<file path="src/rtl/theta_pkg.sv">
// theta_pkg
// Shared definitions for the theta stream engine:
//   - default matrix side and slice depth
//   - the two-state controller enum
//   - index helper mapping lane (x,y) onto a flat slice bit
//   - modular neighbour helpers for the column index
package theta_pkg;

   localparam int DEFAULT_N     = 5;
   localparam int DEFAULT_DEPTH = 64;

   typedef enum logic {
      LOAD = 1'b0,
      EMIT = 1'b1
   } theta_state_e;

   // Flat bit position of lane (x,y) inside an n*n slice.
   function automatic int idx(input int x, input int y, input int n);
      return n * y + x;
   endfunction

   // Left neighbour column, wrapping 0 back to n-1.
   function automatic int xm1(input int x, input int n);
      return (x == 0) ? n - 1 : x - 1;
   endfunction

   // Right neighbour column, wrapping n-1 back to 0.
   function automatic int xp1(input int x, input int n);
      return (x == n - 1) ? 0 : x + 1;
   endfunction

endpackage

</file>
<file path="src/rtl/theta_stream_engine_parity.sv">
// slice_col_parity
// Purely combinational column parity of one N*N slice.
// Ports:
//   sliceData  in   N*N  slice, bit index = N*y + x
//   parity     out  N    parity[x] = XOR over y of lane (x,y)
module slice_col_parity
   import theta_pkg::*;
#(
   parameter int N = DEFAULT_N
) (
   input  logic [N*N-1:0] sliceData,
   output logic [N-1:0]   parity
);

   logic [N-1:0][N-1:0] colBits;

   // Regroup the flat slice so that each row of colBits holds one column,
   // then reduce each column to a single parity bit.
   for (genvar gx = 0; gx < N; gx++) begin : gCol
      for (genvar gy = 0; gy < N; gy++) begin : gRow
         localparam int B = idx(gx, gy, N);
         assign colBits[gx][gy] = sliceData[B];
      end
      assign parity[gx] = ^colBits[gx];
   end

endmodule

</file>
<file path="src/rtl/theta_stream_engine.sv">
// theta_stream_engine
// Buffers one full N x N x DEPTH state a slice at a time, computing column
// parities on the way in, then streams out either theta-mixed slices or the
// raw per-slice column parities.
// Ports:
//   clk, rst_n          clock, asynchronous active-low reset
//   in_valid/in_ready   input slice handshake
//   in_data   [N*N]     input slice, bit index = N*y + x
//   mode                0 = theta apply, 1 = parity only (taken with slice 0)
//   out_valid/out_ready output slice handshake
//   out_data  [N*N]     result slice, zero while out_valid is low
//   out_last            marks slice DEPTH-1 of the output stream
//   busy                a state is partially loaded or being emitted
module theta_stream_engine
   import theta_pkg::*;
#(
   parameter int N     = DEFAULT_N,
   parameter int DEPTH = DEFAULT_DEPTH
) (
   input  logic           clk,
   input  logic           rst_n,
   input  logic           in_valid,
   output logic           in_ready,
   input  logic [N*N-1:0] in_data,
   input  logic           mode,
   output logic           out_valid,
   input  logic           out_ready,
   output logic [N*N-1:0] out_data,
   output logic           out_last,
   output logic           busy
);

   localparam int W  = N * N;
   localparam int PW = (DEPTH > 1) ? $clog2(DEPTH) : 1;
   localparam logic [PW-1:0] LAST_PTR = PW'(DEPTH - 1);

   theta_state_e  stateQ;
   theta_state_e  stateD;
   logic [PW-1:0] wrPtr;
   logic [PW-1:0] rdPtr;
   logic [PW-1:0] zPrev;
   logic          modeQ;
   logic          acceptIn;
   logic          outFire;
   logic [N-1:0]  colParity;
   logic [W-1:0]  sliceBuf  [DEPTH];
   logic [N-1:0]  parityBuf [DEPTH];
   logic [W-1:0]  curSlice;
   logic [N-1:0]  curPar;
   logic [N-1:0]  prevPar;
   logic [W-1:0]  thetaSlice;

   slice_col_parity #(.N(N)) uColParity (
      .sliceData (in_data),
      .parity    (colParity)
   );

   assign in_ready  = (stateQ == LOAD);
   assign out_valid = (stateQ == EMIT);
   assign acceptIn  = in_valid && in_ready;
   assign outFire   = out_valid && out_ready;
   assign out_last  = out_valid && (rdPtr == LAST_PTR);
   assign busy      = (stateQ == EMIT) || (wrPtr != '0);

   // State register. Reset drops straight back to LOAD so any partly loaded
   // or partly emitted state is abandoned.
   always_ff @(posedge clk or negedge rst_n) begin
      if (!rst_n) begin
         stateQ <= LOAD;
      end else begin
         stateQ <= stateD;
      end
   end

   // Next-state logic: LOAD finishes on the last slice accepted, EMIT
   // finishes on the last slice handed downstream. The two never overlap,
   // so the next load can only start the cycle after EMIT ends.
   always_comb begin
      stateD = stateQ;
      case (stateQ)
         LOAD: begin
            if (acceptIn && (wrPtr == LAST_PTR)) begin
               stateD = EMIT;
            end
         end
         EMIT: begin
            if (outFire && (rdPtr == LAST_PTR)) begin
               stateD = LOAD;
            end
         end
         default: begin
            stateD = LOAD;
         end
      endcase
   end

   // Write/read pointers and the mode latch. Mode is only captured with
   // slice 0 so that toggling it mid-state cannot change the result.
   always_ff @(posedge clk or negedge rst_n) begin
      if (!rst_n) begin
         wrPtr <= '0;
         rdPtr <= '0;
         modeQ <= 1'b0;
      end else begin
         if (acceptIn) begin
            wrPtr <= (wrPtr == LAST_PTR) ? '0 : wrPtr + PW'(1);
            if (wrPtr == '0) begin
               modeQ <= mode;
            end
         end
         if (outFire) begin
            rdPtr <= (rdPtr == LAST_PTR) ? '0 : rdPtr + PW'(1);
         end
      end
   end

   // Slice and parity storage. Contents are meaningless until a full state
   // has been loaded, so there is no reset on these arrays.
   always_ff @(posedge clk) begin
      if (acceptIn) begin
         sliceBuf[wrPtr]  <= in_data;
         parityBuf[wrPtr] <= colParity;
      end
   end

   // Fetch the current slice, its parity and the parity of the previous
   // slice (wrapping slice 0 back to DEPTH-1; with DEPTH=1 that is itself).
   always_comb begin
      zPrev    = (rdPtr == '0) ? LAST_PTR : rdPtr - PW'(1);
      curSlice = sliceBuf[rdPtr];
      curPar   = parityBuf[rdPtr];
      prevPar  = parityBuf[zPrev];
   end

   // Theta mix: each lane picks up the parity of the column to its left in
   // the same slice and of the column to its right in the previous slice.
   for (genvar gx = 0; gx < N; gx++) begin : gThetaX
      for (genvar gy = 0; gy < N; gy++) begin : gThetaY
         localparam int B = idx(gx, gy, N);
         localparam int L = xm1(gx, N);
         localparam int R = xp1(gx, N);
         assign thetaSlice[B] = curSlice[B] ^ curPar[L] ^ prevPar[R];
      end
   end

   // Output mux: zero whenever nothing is being emitted, otherwise the
   // theta-mixed slice or the bare column parity in the low N bits.
   always_comb begin
      out_data = '0;
      if (stateQ == EMIT) begin
         if (modeQ) begin
            out_data[N-1:0] = curPar;
         end else begin
            out_data = thetaSlice;
         end
      end
   end

endmodule

</file>
<file path="config.mk">
export PLATFORM = ihp-sg13g2
export DESIGN_NAME = theta_stream_engine
export DESIGN_NICKNAME = d
export VERILOG_FILES = /design/src/rtl/theta_pkg.sv /design/src/rtl/theta_stream_engine_parity.sv /design/src/rtl/theta_stream_engine.sv
export SDC_FILE = /design/constraint.sdc
export NUM_CORES = 2
export LEC_CHECK = 0
export BUFFER_PORTS_ARGS = -buffer_cell sg13g2_buf_2
export CORE_AREA = 20 20 530 533
export DETAILED_ROUTE_END_ITERATION = 8
export DIE_AREA = 0 0 550 553
export GPL_ROUTABILITY_DRIVEN = 0
export HOLD_SLACK_MARGIN = 0.02
export PLACE_DENSITY = 0.92
export SYNTH_ARGS = -nofsm -noshare
export SYNTH_HDL_FRONTEND = slang
export SYNTH_SLANG_ARGS = --single-unit
</file>
<file path="constraint.sdc">
create_clock -name clk -period 5.3 [get_ports clk]
set_clock_uncertainty 0.1 [all_clocks]
set_input_delay 1.06 -clock clk [delete_from_list [all_inputs] [get_ports clk]]
set_output_delay 1.06 -clock clk [all_outputs]
set_load 0.02 [all_outputs]
</file>
==> flow_summary.yaml <==
route:
  drt-initial-drc-count: 5917
  wirelength_mm: 402
  route.metal4.wl_mm: 37.8
  dr_total_vias: 64219
  vias_per_cell: 7.46
  drt-metal2-wl_mm: 201
  dr.max_layer_used: "Metal5"
  drc: 0
  drtAntennaViolNets: 0
  dr_wl_metal3_mm: 161
  drt_first_pass_iters: 5
  detail_route.wl_per_cell_um: 46.7
critical_path:
  crit_end: "out_data[4]"
  reg2reg_from: "out_valid"
  startpoint: "rdPtr[0]"
  startpoint_type: "flip-flop"
  crit_fanout: 8
  timing.rr.end: "sliceBuf[42][6]"
  path_class: "reg2out"
  end_kind: "primary output"
  r2r_cells: 7
  r2r_setup_slack_ns: 2.02
  cp.required_ns: 4.14
  critPathArrivalTime_ns: 3.89
clocking:
  cts_buffers: 323
  root_buffer: "buf_16"
  cts_buffer_depth: 4
  clk_latency_ns: 0.46
  htree_levels: 6
  ctsHoldBuffers: 0
  cts.clk_slew.worst_paths_ns: 0.02
  cts.sinks: 1934
  cts_tree: "built"
floorplanning:
  die_w_um: 550
  tap_cells: 0
  dieHeight_um: 553
  core-area_mm2: 0.260
  initial_core_util_pct: 64.6
  ioPinCount: 59
  rows: 135
  die_area_mm2: 0.304
power_and_ir_drop:
  vdd_drop_max_v: 0.00619
  power_leakage_uw: 5.71
  power.share.switching_pct: 20.8
  p_comb_share_pct: 23.7
  cellPowerDensity_mw_per_mm2: 228
  clockPowerShare_pct: 31.2
  p_int_uw: 35600
  seq_power_share_pct: 45.1
  p_sw_uw: 9330
layout:
  nFillCells: 8037
  final_nets: 8627
  final_layout_size_suffix_gt1_share_pct: 5.39
  area_delta_synth_final_pct: 17.0
  post-route-util_pct: 75.6
  num_antenna_cells: 0
placed_design:
  portBuffers: 58
  dp_hpwl_mm: 261
sta:
  rsz0062_at_grt: "false"
  period_needed_ns: 5.05
  timing.final.max_slew_violations: 0
  hold_ws_ns: 0.184
  post-route-period-util_pct: 95.3
  setup_viol: 0
  hold_violations: 0
  drv_fanout: 1
  finalSetupTns_ns: 0
  tightest_slew_ns: 1.03
  max_freq_mhz: 198
  slew_headroom_pct: 58.8
logic_synthesis:
  ys_ff_latch: 1934
  ys_types: 39
  ys_warn_count: 1
  synth_area_mm2: 0.168
  synth_area_per_cell_um2: 27.3
  netlist_instances: 6143
  ys_seq_area_share_pct: 56.4
job:
  drv_cap: 0
global_route:
  grt_pass1_vias: 63017
  grt-ovfl-total: 0
  grt_max_degree: 17
  grt.total_usage_pct: 16.6
  grt_pass1_wl_mm: 573
  antenna_found_initial: 3
outcome:
  violations: "max-fanout violations"
  outcome: "complete, but fails checks"
min_path:
  hp-class: "reg2reg"
[through the flow]
step | cells | instance area (um2) | setup WS, ns | power (uW)
2_1_floorplan | 8062 | 182000 | 2.36 | 29100
3_3_place_gp | 8272 | 181000 | 0.945 | 30500
4_1_cts | 8610 | 197000 | 0.189 | 44500
3_5_place_dp | 8272 | 181000 | 0.946 | 30600
5_1_grt | 8610 | 197000 | 0.0136 | 45500
6_report | 8610 | 197000 | 0.247 | 44900
[layout by cell type (no fill, tap or decap), types with 12 or more instances in the layout]
cell	synthesis	layout
xor2_1	18	18
mux4_1	662	662
nor2_1	85	85
buf_16	4	337
nand2_1	418	418
xnor2_1	39	39
nand3_1	19	19
a221oi_1	17	17
a21oi_1	43	43
nor2b_1	17	17
tiehi	1	1920
dfrbpq_1	1934	1934
o21ai_1	361	361
or2_1	12	12
a22oi_1	18	18
nand2b_1	28	28
buf_2	287	103
mux2_1	1663	1663
buf_1	295	835
[worst min-delay path by stage]
stage,cells past startpoint,from,to
floorplan,2,parityBuf[18][1],parityBuf[18][1]
global placement,2,parityBuf[24][1],parityBuf[24][1]
detailed placement,2,parityBuf[30][4],parityBuf[30][4]
CTS,2,parityBuf[58][3],parityBuf[58][3]
global route,2,parityBuf[58][3],parityBuf[58][3]
finish,2,parityBuf[56][1],parityBuf[56][1]
[critical path: stages, from the launching register on]
cell and delay [ns]:
dfrbpq_1 0.34, buf_1 0.26, buf_1 0.26, buf_1 0.24
buf_1 0.30, mux4_1 0.30, mux2_1 0.15, mux4_1 0.25
a22oi_1 0.13, xnor2_1 0.22, buf_1 0.31, xnor2_1 0.22
a21oi_1 0.26, buf_2 0.17
[cell usage after synthesis (all sizes together)]
cell / number / area, um2
xnor2: 39 / 566
inv: 11 / 61.7
nor3: 14 / 163
mux4: 662 / 25200
dfrbpq: 1934 / 94700
nor2b: 17 / 154
a22oi: 18 / 195
a221oi: 17 / 247
nand3b: 6 / 76.2
nand4: 4 / 43.5
nor2: 87 / 639
and3: 5 / 63.5
nor4: 4 / 54.4
or2: 12 / 109
nand3: 19 / 172
xor2: 18 / 261
buf: 733 / 7670
and2: 11 / 99.8
nand2: 420 / 3060
tiehi: 1 / 7.26
mux2: 1665 / 30200
or3: 4 / 50.8
o21ai: 361 / 3270
a21oi: 44 / 405
a21o: 8 / 102
nand2b: 29 / 269
[flip-flops by register name, indices dropped and copies added, names as in the netlist]
name       cells
sliceBuf    1600
parityBuf    320
rdPtr          6
wrPtr          6
modeQ          1
out_valid      1
[logic make-up (layout without fill, tap and decap cells)]
| kind of cell | Yosys count | after routing | share of synthesized area [%] |
|---|---|---|---|
| AOI/OAI and AO/OA | 448 | 448 | 2.52 |
| xor gates and xnor gates | 57 | 57 | 0.493 |
| buffers and inverters | 744 | 1292 | 4.60 |
| DFF | 1934 | 1934 | 56.4 |
| muxes | 2327 | 2327 | 33.0 |
| other | 1 | 1920 | 0.00432 |
| and+or+nand+nor | 632 | 632 | 2.95 |
[per-layer routing]
| metal | vias to the layer above | GRT usage [%] |
|---|---|---|
| Metal1 | 27816 | - |
| Metal5 | - | 0.150 |
| Metal2 | 31999 | 42.2 |
| Metal4 | 138 | 2.31 |
| Metal3 | 4266 | 23.7 |
[power groups by stage]
| stage | clock [uW] | sequential, uW | combinational, uW |
|---|---|---|---|
| 6_report | 14000 | 20200 | 10600 |
| 5_1_grt | 14400 | 20200 | 10900 |
| 4_1_cts | 13900 | 20200 | 10400 |
| 3_5_place_dp | 0 | 20400 | 10200 |
| 3_3_place_gp | 0 | 20400 | 10100 |
| 2_1_floorplan | 0 | 20300 | 8840 |
[repair_timing]
action	in CTS	in global routing
setup endpoints to repair	0	1
setup buffers	0	0
gates resized for setup	0	1
hold endpoints to repair	0	0
[final cells by class]
class	count	area, um2	share of cell area, %
Clock buffer	337	15300	7.78
Inverter	11	61.7	0.0314
Sequential cell	1934	94700	48.2
Timing Repair Buffer	943	7070	3.60
Clock inverter	1	7.26	0.00369
Tie cell	1920	13900	7.09
Multi-Input combinational cell	3464	65400	33.3
No activity file was read; power rests on OpenSTA's default activity.
